The PDK used here is IHP SG13G2 with a modified .lib file: the timing, capacitance and power values were changed, while the .lef, .gds and wire RC files are unchanged. All results below are for the modified .lib, and differ from what the original PDK gives.

`src/rtl/detect_alert_pkg.sv`:
```
// Shared types and helpers for the detection-confirmation / alert controller.
// Build option: define ALERT_PULSED_EN for the on/off pulsed alert pattern.
package detect_alert_pkg;

  typedef enum logic [1:0] {
    ST_IDLE,
    ST_ALERT,
    ST_HOLDOFF
  } state_t;

  // Counter width able to hold 0..p, never narrower than one bit.
  function automatic int cnt_w(input int p);
    return (p < 1) ? 1 : $clog2(p + 1);
  endfunction

endpackage

```
`src/rtl/detect_alert_ctrl_tone_gen.sv`:
```
// Square-wave tone source: toggles every TONE_HALF cycles while enabled,
// counter and output cleared whenever en is low.
module tone_gen
  import detect_alert_pkg::*;
#(
  parameter int TONE_HALF = 6250
) (
  input  logic clk,
  input  logic reset,
  input  logic en,
  output logic tone
);

  localparam int W = cnt_w(TONE_HALF);
  localparam logic [W-1:0] LAST = W'(TONE_HALF - 1);

  logic [W-1:0] cnt;

  always_ff @(posedge clk) begin
    if (reset || !en) begin
      cnt  <= '0;
      tone <= 1'b0;
    end else if (cnt == LAST) begin
      cnt  <= '0;
      tone <= ~tone;
    end else begin
      cnt <= cnt + 1'b1;
    end
  end

endmodule

```
`src/rtl/detect_alert_ctrl.sv`:
```
// Confirms runs of positive detector frames, then beeps and holds off.
// Build option: ALERT_PULSED_EN gates the tone in PULSE_CYCLES on/off slots.
module detect_alert_ctrl
  import detect_alert_pkg::*;
#(
  parameter int CONFIRM_N      = 2,
  parameter int BEEP_CYCLES    = 50000000,
  parameter int TONE_HALF      = 6250,
  parameter int HOLDOFF_CYCLES = 25000000,
  parameter int PULSE_CYCLES   = 5000000
) (
  input  logic clk,
  input  logic reset,
  input  logic result_dv,
  input  logic result,
  input  logic vad_in,
  output logic beep,
  output logic alert,
  output logic led_active,
  output logic led_vad,
  output logic led_hb
);

  localparam int RW = cnt_w(CONFIRM_N);
  localparam int DW = cnt_w(BEEP_CYCLES);
  localparam int HW = cnt_w(HOLDOFF_CYCLES);

  localparam logic [RW-1:0] RUN_LAST = RW'(CONFIRM_N - 1);
  localparam logic [DW-1:0] DUR_LAST = DW'(BEEP_CYCLES - 1);
  localparam logic [HW-1:0] HOLD_LAST =
    HW'((HOLDOFF_CYCLES > 0) ? HOLDOFF_CYCLES - 1 : 0);

  state_t        state;
  logic [RW-1:0] run;
  logic [DW-1:0] dur;
  logic [HW-1:0] hold;
  logic          tone;

`ifdef ALERT_PULSED_EN
  localparam int PW = cnt_w(PULSE_CYCLES);
  localparam logic [PW-1:0] SLOT_LAST = PW'(PULSE_CYCLES - 1);

  logic [PW-1:0] slot;
  logic          off;
`endif

  always_ff @(posedge clk) begin
    if (reset) begin
      state      <= ST_IDLE;
      run        <= '0;
      dur        <= '0;
      hold       <= '0;
      alert      <= 1'b0;
      led_active <= 1'b0;
      led_hb     <= 1'b0;
      led_vad    <= 1'b0;
`ifdef ALERT_PULSED_EN
      slot       <= '0;
      off        <= 1'b0;
`endif
    end else begin
      led_vad <= vad_in;
      if (result_dv) begin
        led_active <= result;
        led_hb     <= ~led_hb;
      end
      unique case (state)
        ST_IDLE: begin
          if (result_dv) begin
            if (!result) begin
              run <= '0;
            end else if (run == RUN_LAST) begin
              state <= ST_ALERT;
              alert <= 1'b1;
              run   <= '0;
              dur   <= '0;
`ifdef ALERT_PULSED_EN
              slot  <= '0;
              off   <= 1'b0;
`endif
            end else begin
              run <= run + 1'b1;
            end
          end
        end
        ST_ALERT: begin
`ifdef ALERT_PULSED_EN
          if (slot == SLOT_LAST) begin
            slot <= '0;
            off  <= ~off;
          end else begin
            slot <= slot + 1'b1;
          end
`endif
          if (dur == DUR_LAST) begin
            alert <= 1'b0;
            dur   <= '0;
            hold  <= '0;
            if (HOLDOFF_CYCLES == 0) state <= ST_IDLE;
            else state <= ST_HOLDOFF;
          end else begin
            dur <= dur + 1'b1;
          end
        end
        ST_HOLDOFF: begin
          run <= '0;
          if (hold == HOLD_LAST) begin
            state <= ST_IDLE;
            hold  <= '0;
          end else begin
            hold <= hold + 1'b1;
          end
        end
        default: state <= ST_IDLE;
      endcase
    end
  end

  tone_gen #(
    .TONE_HALF(TONE_HALF)
  ) u_tone (
    .clk  (clk),
    .reset(reset),
    .en   (alert),
    .tone (tone)
  );

  // Gating with alert keeps beep silent on the cycle the tone clears.
`ifdef ALERT_PULSED_EN
  assign beep = tone & alert & ~off;
`else
  assign beep = tone & alert;
`endif

endmodule

```
`config.mk`:
```
export PLATFORM = ihp-sg13g2
export DESIGN_NAME = detect_alert_ctrl
export DESIGN_NICKNAME = d
export VERILOG_FILES = /design/src/rtl/detect_alert_pkg.sv /design/src/rtl/detect_alert_ctrl_tone_gen.sv /design/src/rtl/detect_alert_ctrl.sv
export SDC_FILE = /design/constraint.sdc
export NUM_CORES = 1
export LEC_CHECK = 0
export ABC_CLOCK_PERIOD_IN_PS = 3900
export BUFFER_PORTS_ARGS = -buffer_cell sg13g2_buf_2
export CAP_MARGIN = 15
export CORE_ASPECT_RATIO = 1.75
export CORE_UTILIZATION = 60
export CTS_CLUSTER_DIAMETER = 30
export DETAILED_ROUTE_END_ITERATION = 7
export LIB_FILES = /design/modified/sg13g2_stdcell_typ_1p20V_25C.lib
export PLACE_DENSITY = 0.79
export SYNTH_ARGS = -nofsm -noshare
export SYNTH_HDL_FRONTEND = slang
export SYNTH_HIERARCHICAL = 1
export SYNTH_SLANG_ARGS = --single-unit
```
`constraint.sdc`:
```
create_clock -name clk -period 3.9 [get_ports clk]
set_input_delay 0.195 -clock clk [delete_from_list [all_inputs] [get_ports clk]]
set_output_delay 0.195 -clock clk [all_outputs]
set_load 0.05 [all_outputs]
```
`ihp-sg13g2_excerpts/config.mk`:
```
# From ihp-sg13g2/config.mk (excerpt)
# A value set with ?= is a default, which the design's own settings replace.
export DONT_USE_CELLS += \
sg13g2_lgcp_1 \
sg13g2_sighold \
sg13g2_slgcp_1 \
sg13g2_dfrbp_2
export IO_PLACER_V ?= Metal2
export IO_PLACER_H ?= Metal3
export CORE_MARGIN ?= 17.5
export PLACE_DENSITY ?= 0.65
export MIN_ROUTING_LAYER    ?= Metal2
export MAX_ROUTING_LAYER    ?= Metal5
```
`ihp-sg13g2_excerpts/tech.lef`:
```
# From ihp-sg13g2/lef/sg13g2_tech.lef (excerpt)
LAYER Metal1
  TYPE ROUTING ;
  DIRECTION HORIZONTAL ;
  PITCH 0.42 ;
  WIDTH 0.16 ;
END Metal1
LAYER Metal2
  TYPE ROUTING ;
  DIRECTION VERTICAL ;
  PITCH 0.48 ;
  WIDTH 0.20 ;
END Metal2
LAYER Metal3
  TYPE ROUTING ;
  DIRECTION HORIZONTAL ;
  PITCH 0.42 ;
  WIDTH 0.20 ;
END Metal3
LAYER Metal4
  TYPE ROUTING ;
  DIRECTION VERTICAL ;
  PITCH 0.48 ;
  WIDTH 0.20 ;
END Metal4
LAYER Metal5
  TYPE ROUTING ;
  DIRECTION HORIZONTAL ;
  PITCH 0.42 ;
  WIDTH 0.20 ;
END Metal5
# From ihp-sg13g2/lef/sg13g2_stdcell.lef (excerpt)
SITE CoreSite
  CLASS CORE ;
  SIZE 0.48 BY 3.78 ;
END CoreSite
```
`ihp-sg13g2_excerpts/setRC.tcl`:
```
# From ihp-sg13g2/setRC.tcl (excerpt)
# Resistance in kohm and capacitance in pF, per um of wire. Final timing uses extracted values instead.
set_layer_rc -layer Metal2 -resistance 2.53519E-03 -capacitance 1.69121E-04
set_layer_rc -layer Metal3 -resistance 1.54329E-03 -capacitance 1.82832E-04
set_layer_rc -layer Metal4 -resistance 6.31424E-04 -capacitance 1.66454E-04
set_layer_rc -layer Metal5 -resistance 6.84051E-04 -capacitance 8.57431E-05
set_wire_rc -signal -resistance 2.07259E-03 -capacitance 1.73072E-04
set_wire_rc -clock -resistance 2.48603E-03 -capacitance 1.44812E-04
```
`ihp-sg13g2_excerpts/modified/cells.lib`:
```
/* modified .lib: these are not the original PDK's values */
/* Excerpt of the modified library that the flow read. Cells: for some kinds of gate, the type with
   the most instances after synthesis. Some cells of the worst setup path after layout are included.
   Delay tables are given for some arcs of that path, cut to the rows and columns near its slews and
   loads. Of an arc's conditions, only those that set its delay on the path are kept. Further tables
   are examples, with their first few index points only. Everything else is left out. */
/* /design/modified/sg13g2_stdcell_typ_1p20V_25C.lib (modified) */
library (sg13g2_stdcell_typ_1p20V_25C) {
  delay_model : table_lookup;
  capacitive_load_unit (1,pf);
  leakage_power_unit : "1pW";
  time_unit : "1ns";
  voltage_unit : "1V";
  nom_voltage : 1.2;
  power_lut_template (POWER_7x7ds1) {
    variable_1 : input_transition_time;
    variable_2 : total_output_net_capacitance;
  }
  lu_table_template (TIMING_DELAY_7x7ds1) {
    variable_1 : input_net_transition;
    variable_2 : total_output_net_capacitance;
  }
  power_lut_template (passive_POWER_7x1ds1) {
    variable_1 : input_transition_time;
  }
  cell (sg13g2_a21oi_1) {
    area : 9.072;
    cell_leakage_power : 88.1473;
    pin (Y) {
      direction : "output";
      function : "!((A1*A2)+B1)";
      timing () {
        related_pin : "A1";
        timing_sense : negative_unate;
        timing_type : combinational;
        cell_rise (TIMING_DELAY_7x7ds1) {
          index_1 ("0.174, 0.3294");
          index_2 ("0.001, 0.0234");
          values ( \
            "0.160463, 0.441136", \
            "0.192846, 0.530171" \
          );
        }
      }
      internal_power () {
        related_pin : "B1";
        rise_power (POWER_7x7ds1) {
          index_1 ("0.0186, 0.0966, 0.174");
          index_2 ("0.001, 0.0234");
          values ( \
            "0.00421113, 0.00505134", \
            "0.00409951, 0.00458402", \
            "0.00438868, 0.00444027" \
          );
        }
      }
    }
    pin (A1) {
      direction : "input";
      capacitance : 0.0037674;
      rise_capacitance : 0.0037324;
      fall_capacitance : 0.0038024;
    }
    pin (A2) {
      direction : "input";
      capacitance : 0.00381186;
      rise_capacitance : 0.00386977;
      fall_capacitance : 0.00375395;
    }
    pin (B1) {
      direction : "input";
      capacitance : 0.00359786;
      rise_capacitance : 0.003686;
      fall_capacitance : 0.00350974;
    }
  }
  cell (sg13g2_and2_1) {
    area : 9.072;
    cell_leakage_power : 101.831;
    pin (X) {
      direction : "output";
      function : "(A*B)";
      timing () {
        related_pin : "A";
        timing_sense : positive_unate;
        timing_type : combinational;
        cell_rise (TIMING_DELAY_7x7ds1) {
          index_1 ("0.0186, 0.0966, 0.174");
          index_2 ("0.001, 0.0234, 0.039");
          values ( \
            "0.0808829, 0.1648, 0.218118", \
            "0.120154, 0.205259, 0.258484", \
            "0.145925, 0.232038, 0.285539" \
          );
        }
      }
    }
    pin (A) {
      direction : "input";
      capacitance : 0.00305107;
      rise_capacitance : 0.00305324;
      fall_capacitance : 0.00304889;
    }
    pin (B) {
      direction : "input";
      capacitance : 0.00304334;
      rise_capacitance : 0.0031074;
      fall_capacitance : 0.00297929;
    }
  }
  cell (sg13g2_buf_1) {
    area : 7.2576;
    cell_leakage_power : 102.595;
    pin (X) {
      direction : "output";
      function : "A";
      timing () {
        related_pin : "A";
        timing_sense : positive_unate;
        timing_type : combinational;
        cell_fall (TIMING_DELAY_7x7ds1) {
          index_1 ("0.3294, 0.6408, 1.263");
          index_2 ("0.0234, 0.039, 0.0648");
          values ( \
            "0.338585, 0.39942, 0.499744", \
            "0.412853, 0.47375, 0.573835", \
            "0.509658, 0.572768, 0.673511" \
          );
        }
      }
    }
    pin (A) {
      direction : "input";
      capacitance : 0.00282924;
      rise_capacitance : 0.00286591;
      fall_capacitance : 0.00279256;
    }
  }
  cell (sg13g2_dfrbpq_1) {
    area : 48.9888;
    cell_leakage_power : 265.468;
    pin (Q) {
      direction : "output";
      function : "IQ";
      timing () {
        related_pin : "CLK";
        timing_sense : non_unate;
        timing_type : rising_edge;
        cell_rise (TIMING_DELAY_7x7ds1) {
          index_1 ("0.0186, 0.0966");
          index_2 ("0.001, 0.0234");
          values ( \
            "0.201642, 0.285807", \
            "0.250109, 0.335016" \
          );
        }
      }
    }
    pin (CLK) {
      direction : "input";
      capacitance : 0.00268659;
      rise_capacitance : 0.00288027;
      fall_capacitance : 0.00246063;
      internal_power () {
        rise_power (passive_POWER_7x1ds1) {
          index_1 ("0.0186, 0.0966, 0.174");
          values ( \
            "0.0186691, 0.0180162, 0.0180609" \
          );
        }
      }
    }
    pin (D) {
      direction : "input";
      capacitance : 0.00137703;
      rise_capacitance : 0.00136724;
      fall_capacitance : 0.00138683;
    }
    pin (RESET_B) {
      direction : "input";
      capacitance : 0.00493406;
      rise_capacitance : 0.00494369;
      fall_capacitance : 0.00492603;
    }
    ff (IQ,IQN) {
      clear : "RESET_B'";
      clocked_on : "CLK";
      next_state : "D";
    }
  }
  cell (sg13g2_inv_1) {
    area : 5.4432;
    cell_leakage_power : 35.9118;
    pin (Y) {
      direction : "output";
      function : "!(A)";
      timing () {
        related_pin : "A";
        timing_sense : negative_unate;
        timing_type : combinational;
        cell_rise (TIMING_DELAY_7x7ds1) {
          index_1 ("0.0186, 0.0966, 0.174");
          index_2 ("0.001, 0.0234, 0.039");
          values ( \
            "0.0224155, 0.0925376, 0.139669", \
            "0.0434184, 0.138843, 0.187853", \
            "0.0539106, 0.175523, 0.230248" \
          );
        }
      }
    }
    pin (A) {
      direction : "input";
      capacitance : 0.00349829;
      rise_capacitance : 0.00356142;
      fall_capacitance : 0.00343517;
    }
  }
  cell (sg13g2_mux2_1) {
    area : 18.144;
    cell_leakage_power : 219.242;
    pin (X) {
      direction : "output";
      function : "(!S*A0)+(S*A1)";
      timing () {
        related_pin : "S";
        timing_sense : negative_unate;
        timing_type : combinational;
        when : "(A0 * !A1)";
        cell_fall (TIMING_DELAY_7x7ds1) {
          index_1 ("0.0966, 0.174, 0.3294");
          index_2 ("0.001, 0.0234");
          values ( \
            "0.20983, 0.290356", \
            "0.235785, 0.316167", \
            "0.273014, 0.353511" \
          );
        }
      }
    }
    pin (A0) {
      direction : "input";
      capacitance : 0.0030308;
      rise_capacitance : 0.00307708;
      fall_capacitance : 0.00298451;
    }
    pin (A1) {
      direction : "input";
      capacitance : 0.00314422;
      rise_capacitance : 0.00319032;
      fall_capacitance : 0.00309813;
    }
    pin (S) {
      direction : "input";
      capacitance : 0.00550484;
      rise_capacitance : 0.00555528;
      fall_capacitance : 0.00545439;
    }
  }
  cell (sg13g2_nand3_1) {
    area : 9.072;
    cell_leakage_power : 55.7983;
    pin (Y) {
      direction : "output";
      function : "!(A*B*C)";
      internal_power () {
        related_pin : "C";
        rise_power (POWER_7x7ds1) {
          index_1 ("0.0186, 0.0966");
          index_2 ("0.001, 0.0234");
          values ( \
            "0.00386509, 0.00388468", \
            "0.00351618, 0.00370934" \
          );
        }
      }
    }
    pin (A) {
      direction : "input";
      capacitance : 0.00305256;
      rise_capacitance : 0.00309068;
      fall_capacitance : 0.00301443;
    }
    pin (B) {
      direction : "input";
      capacitance : 0.00319006;
      rise_capacitance : 0.0033018;
      fall_capacitance : 0.00307831;
    }
    pin (C) {
      direction : "input";
      capacitance : 0.00315792;
      rise_capacitance : 0.00328627;
      fall_capacitance : 0.00302958;
    }
  }
  cell (sg13g2_nand4_1) {
    area : 10.8864;
    pin (Y) {
      direction : "output";
      function : "!(A*B*C*D)";
      timing () {
        related_pin : "A";
        timing_sense : negative_unate;
        timing_type : combinational;
        cell_fall (TIMING_DELAY_7x7ds1) {
          index_1 ("0.174, 0.3294");
          index_2 ("0.001, 0.0234, 0.039");
          values ( \
            "0.16781, 0.499529, 0.703697", \
            "0.211307, 0.59866, 0.812985" \
          );
        }
      }
    }
    pin (A) {
      direction : "input";
      capacitance : 0.00304329;
      rise_capacitance : 0.00307662;
      fall_capacitance : 0.00300995;
    }
    pin (B) {
      direction : "input";
      capacitance : 0.00319096;
      rise_capacitance : 0.0032934;
      fall_capacitance : 0.00308851;
    }
    pin (C) {
      direction : "input";
      capacitance : 0.00321081;
      rise_capacitance : 0.00332673;
      fall_capacitance : 0.0030949;
    }
    pin (D) {
      direction : "input";
      capacitance : 0.0031793;
      rise_capacitance : 0.00330855;
      fall_capacitance : 0.00305007;
    }
  }
  cell (sg13g2_nor2_1) {
    area : 7.2576;
    cell_leakage_power : 74.6312;
    pin (Y) {
      direction : "output";
      function : "!(A+B)";
    }
    pin (A) {
      direction : "input";
      capacitance : 0.00349678;
      rise_capacitance : 0.00346401;
      fall_capacitance : 0.00352956;
    }
    pin (B) {
      direction : "input";
      capacitance : 0.00335692;
      rise_capacitance : 0.00344169;
      fall_capacitance : 0.00327214;
    }
  }
  cell (sg13g2_nor2_2) {
    area : 10.8864;
    pin (Y) {
      direction : "output";
      function : "!(A+B)";
      timing () {
        related_pin : "B";
        timing_sense : negative_unate;
        timing_type : combinational;
        cell_rise (TIMING_DELAY_7x7ds1) {
          index_1 ("0.174, 0.3294, 0.6408");
          index_2 ("0.001, 0.0234");
          values ( \
            "0.0925975, 0.240803", \
            "0.114421, 0.305446", \
            "0.143073, 0.397115" \
          );
        }
      }
    }
    pin (A) {
      direction : "input";
      capacitance : 0.00667382;
      rise_capacitance : 0.00662124;
      fall_capacitance : 0.0067264;
    }
    pin (B) {
      direction : "input";
      capacitance : 0.00644497;
      rise_capacitance : 0.00661379;
      fall_capacitance : 0.00627614;
    }
  }
  cell (sg13g2_o21ai_1) {
    area : 9.072;
    cell_leakage_power : 84.8488;
    pin (Y) {
      direction : "output";
      function : "!((A1+A2)*B1)";
      timing () {
        related_pin : "A1";
        timing_sense : negative_unate;
        timing_type : combinational;
        cell_rise (TIMING_DELAY_7x7ds1) {
          index_1 ("0.0186, 0.0966");
          index_2 ("0.001, 0.0234, 0.039");
          values ( \
            "0.0929097, 0.310842, 0.460068", \
            "0.132534, 0.355884, 0.505504" \
          );
        }
      }
    }
    pin (A1) {
      direction : "input";
      capacitance : 0.00333783;
      rise_capacitance : 0.00342954;
      fall_capacitance : 0.00324613;
    }
    pin (A2) {
      direction : "input";
      capacitance : 0.00330719;
      rise_capacitance : 0.00349226;
      fall_capacitance : 0.00312212;
    }
    pin (B1) {
      direction : "input";
      capacitance : 0.00317753;
      rise_capacitance : 0.00326662;
      fall_capacitance : 0.00308844;
    }
  }
  cell (sg13g2_or3_1) {
    area : 12.7008;
    cell_leakage_power : 69.4961;
    pin (X) {
      direction : "output";
      function : "(A+B+C)";
      timing () {
        related_pin : "A";
        timing_sense : positive_unate;
        timing_type : combinational;
        cell_rise (TIMING_DELAY_7x7ds1) {
          index_1 ("0.0186, 0.0966");
          index_2 ("0.001, 0.0234, 0.039");
          values ( \
            "0.0774677, 0.158636, 0.211088", \
            "0.12653, 0.208172, 0.260576" \
          );
        }
      }
    }
    pin (A) {
      direction : "input";
      capacitance : 0.00282771;
      rise_capacitance : 0.00283924;
      fall_capacitance : 0.00281619;
    }
    pin (B) {
      direction : "input";
      capacitance : 0.00275512;
      rise_capacitance : 0.00279517;
      fall_capacitance : 0.00271506;
    }
    pin (C) {
      direction : "input";
      capacitance : 0.00261936;
      rise_capacitance : 0.00272434;
      fall_capacitance : 0.00251439;
    }
  }
  cell (sg13g2_tiehi) {
    area : 7.2576;
    cell_leakage_power : 47.0335;
    pin (L_HI) {
      direction : "output";
      function : "1";
    }
  }
  cell (sg13g2_xnor2_1) {
    area : 14.5152;
    cell_leakage_power : 149.971;
    pin (Y) {
      direction : "output";
      function : "!(A^B)";
      timing () {
        related_pin : "A";
        timing_sense : non_unate;
        timing_type : combinational;
        cell_rise (TIMING_DELAY_7x7ds1) {
          index_1 ("0.0186, 0.0966");
          index_2 ("0.001, 0.0234");
          values ( \
            "0.0919294, 0.315041", \
            "0.138475, 0.369405" \
          );
        }
      }
    }
    pin (A) {
      direction : "input";
      capacitance : 0.00618397;
      rise_capacitance : 0.00622048;
      fall_capacitance : 0.00614746;
    }
    pin (B) {
      direction : "input";
      capacitance : 0.00559714;
      rise_capacitance : 0.00562057;
      fall_capacitance : 0.00557371;
    }
  }
}
```
The following results are with the modified .lib, not the original.
* Cells and area after synthesis, for the excerpt's cell types
** Instances and area
- dfrbpq_1 :: count 73, total area 3576.2 µm²
- nor2_1 :: count 47, total area 341.1 µm²
- a21oi_1 :: count 43, total area 390.1 µm²
- nand3_1 :: count 39, total area 353.8 µm²
- nand4_1 :: count 35, total area 381.0 µm²
- inv_1 :: count 28, total area 152.4 µm²
- xnor2_1 :: count 18, total area 261.3 µm²
- o21ai_1 :: count 15, total area 136.1 µm²
- buf_1 :: count 14, total area 101.6 µm²
- and2_1 :: count 13, total area 117.9 µm²
- mux2_1 :: count 12, total area 217.7 µm²
- or3_1 :: count 4, total area 50.8 µm²
- nor2_2 :: count 2, total area 21.8 µm²
- tiehi :: count 2, total area 14.5 µm²
- other types (22) :: count 167, total area 1933.9 µm²
- total :: count 512, total area 8050.3 µm²

* Slew, load and delay along the final worst setup path
With extracted wires. A load is pins plus wire; the timer also models wire resistance, so a delay can differ from the table's value at that load.
** Launch
- Path kind :: flip-flop to flip-flop
- Launch clock arrival :: 0.6166 ns
** Arcs
- dfrbpq_1 :: timing arc CLK -> Q, edges rise -> rise, input wire delay 0.0000 ns, slew at the input 0.0616 ns, fanout 4, load capacitance 0.0188 pF, cell delay 0.2955 ns, output arrival 0.9121 ns
- nand3_1 :: timing arc A -> Y, edges rise -> fall, input wire delay 0.0001 ns, slew at the input 0.1083 ns, fanout 5, load capacitance 0.0301 pF, cell delay 0.4334 ns, output arrival 1.3455 ns
- nor2_2 :: timing arc B -> Y, edges fall -> rise, input wire delay 0.0003 ns, slew at the input 0.4366 ns, fanout 5, load capacitance 0.0203 pF, cell delay 0.3075 ns, output arrival 1.6534 ns
- nand4_1 :: timing arc A -> Y, edges rise -> fall, input wire delay 0.0002 ns, slew at the input 0.2651 ns, fanout 7, load capacitance 0.0386 pF, cell delay 0.7619 ns, output arrival 2.4155 ns
- buf_1 :: timing arc A -> X, edges fall -> fall, input wire delay 0.0010 ns, slew at the input 0.7577 ns, fanout 6, load capacitance 0.0342 pF, cell delay 0.4731 ns, output arrival 2.8896 ns
- a21oi_1 :: timing arc A1 -> Y, edges fall -> rise, input wire delay 0.0005 ns, slew at the input 0.2067 ns, fanout 1, load capacitance 0.0086 pF, cell delay 0.2661 ns, output arrival 3.1562 ns
- mux2_1 :: timing arc S -> X, edges rise -> fall, input wire delay 0.0001 ns, slew at the input 0.2042 ns, fanout 1, load capacitance 0.0024 pF, cell delay 0.2479 ns, output arrival 3.4042 ns
** End of the path
- Data arrival time :: 3.4042 ns
- Data required time :: 4.3783 ns
- Path slack :: 0.9741 ns

The following results are with the modified .lib, not the original.
==> metrics <==
outcome complete, but fails checks; failing checks max-fanout violations; Pwr Density approximately 320 mW/mm^2; maximum achievable frequency approximately 340 MHz; Final Power 3.01 mW; DRT Wirelength 13.9 mm; CTS Sinks 73; fin crit share 75.0%; initial core utilization approximately three fifths; CP Max Fanout 7; Switch Pwr around 310 uW; combinational power share 1.9%; Crit Path Class reg2reg; startpoint types register; vias in the first global route around 3.7k; CTS buffer count 17; # diodes 0; hold buffers post-CTS 6; Worst IR Drop VDD 3.00 mV; Util after Layout 71.3%; DRC 0; Clock transition at path regs around 60 ps; Setup TNS 0 ps; Worst Hold Launch run[1]$_SDFFE_PP0P_; routability cong. approximately 0.47; Commonest cells post-synth dfrbpq_1 (73), nor2_1 (47), a21oi_1 (43); Slew @ Worst Pin about 780 ps; Wirelength per Cell 22.4 um; Sw Ratio 10.4%; Tmin final 2930 ps; count of pins over their slew limit 0; synth top area cells dfrbpq_1 (44%), a21oi_1 (4.8%), nand4_1 (4.7%); final hold viol count 0; Finished Cell Area 0.00936 mm^2; leading area contributor after synthesis dfrbpq_1; register bit count reported by yosys 73; clock buffer depth 2; largest net degree at the start of global routing 17; first-pass GRT wire length approximately 23 mm; Reg power frac ~57%; RR Startpoint dur[4]$_SDFFE_PP0P_; register-to-register setup slack roughly 970 ps; RSZ-0062 raised after global routing false; area delta synth->final 16.3%; num tapcells 0; worst slack, placed 976 ps; worst path arrival time 3400 ps; fin cells slightly above 600; Ports 10; Netlist Area Pre-Place 0.00805 mm^2; pins over their fanout limit 1; DP Wirelength 10.3 mm; placed insts ~600; routed wl Metal3 between 4 and 5 mm; skew final 9.37 ps; CTS H-tree depth 4; First-pass DRT Iterations 5; core area 0.0131 mm^2; share of power burned in the clock network around two fifths; Initial DRC Count 339; Max Cap Viol 0; Netlist cell types 36; leakage power 219 nW; Die W 123 um; worst rel slew slack 68.8%; Power Internal 2.69 mW; Die Y 188 um; Seq/Total Area, Yosys 44.4%; PostCTS Resize Cnt 0; Final ANT Viol Nets 0; share of cells above drive strength 1 6.92%; DIE AREA 0.0231 mm^2; total number of vias 3958; Worst-Skew Late Latency 620 ps; CP Capture Type register; Final #Nets 621; port buffer count 9; Synth warnings 4; HP Class reg2reg; clk root buf buf_8; wire length on Metal4 roughly 1.3 mm; antenna violations before repair 0; Yosys top cell area share roughly 44%; Placed Area roughly 0.0085 mm^2; final setup violating endpoints 0; most common cell in the netlist dfrbpq_1; Metal2 Routed Length 8.10 mm; CTS tree done; gr usage total 8.69%; syn_area_per_cell roughly 16 um^2; vias per cell 6.37; Mapped Cells 512; Setup crit start dur[4]$_SDFFE_PP0P_; Worst EP required 4380 ps; row count 40; post-route worst setup slack roughly 1000 ps; final hold slack 380 ps; Most used DFF post-synth dfrbpq_1; gr ovfl total 0; # Post-CTS Setup Buffers 0
## critical path, stage by stage (launching register included)
cell and delay [ps]:
dfrbpq_1 300, nand3_1 430, nor2_2 310, nand4_1 760, buf_1 470, a21oi_1 270, mux2_1 250
## worst paths after layout
check,endpoint,cells past startpoint
setup / recovery,hold[20]$_SDFFE_PP0P_,6
hold / removal,run[1]$_SDFFE_PP0P_,2
setup reg to reg,hold[20]$_SDFFE_PP0P_,6
hold reg to reg,run[1]$_SDFFE_PP0P_,2
## flip-flops by register name, indices dropped and copies added, names as in the netlist, 2 cells and up
signal / cells
u_tone/cnt: 13
dur: 26
run: 2
hold: 25
state: 2
## layout make-up
class | count | area, um^2
clock buffers | 24 | 800
multi-input cells | 374 | 3880
tie cells | 73 | 530
inverters | 28 | 152
flip-flops and latches | 73 | 3580
fillers | 626 | 3770
repair buffers | 49 | 428
## cells in the final DEF, fill, tap and decap left out, types with 19 or more instances in the layout
cell type  netlist  layout
tiehi            2      73
dfrbpq_1        73      73
nor4_1          26      26
nand3_1         39      39
a21oi_1         43      43
buf_1           14      40
inv_1           28      28
nor3_1          19      19
nand2_1         26      26
nand4_1         35      35
nor2_1          47      47
## cells by family (layout without fill, tap and decap cells)
| group | Yosys count | after routing | share of synthesized area [%] |
|---|---|---|---|
| buf+inv | 63 | 101 | 7.26 |
| compound gates | 70 | 70 | 8.38 |
| mux | 12 | 12 | 2.70 |
| flops | 73 | 73 | 44.4 |
| simple gates | 269 | 269 | 32.9 |
| xor+xnor | 23 | 23 | 4.15 |
| other cells | 2 | 73 | 0.180 |
## layer usage
metal | GRT usage [%] | part of all wire (%) | vias up
Metal4 | 1.07 | 9.0 | 0
Metal5 | 0 | 0 | -
Metal3 | 9.89 | 33 | 187
Metal1 | - | - | 2032
Metal2 | 26.1 | 58 | 1739
## power groups by stage
| stage | Combinational (mW) | Clock (mW) | Sequential (mW) |
|---|---|---|---|
| final | 0.0563 | 1.24 | 1.71 |
| after floorplan | 0.0349 | 0 | 1.75 |
| after CTS | 0.0548 | 1.26 | 1.71 |
| after detailed placement | 0.0486 | 0 | 1.74 |
| after global placement | 0.0480 | 0 | 1.74 |
| after global routing | 0.0624 | 1.30 | 1.71 |
No activity file was read; power rests on OpenSTA's default activity.
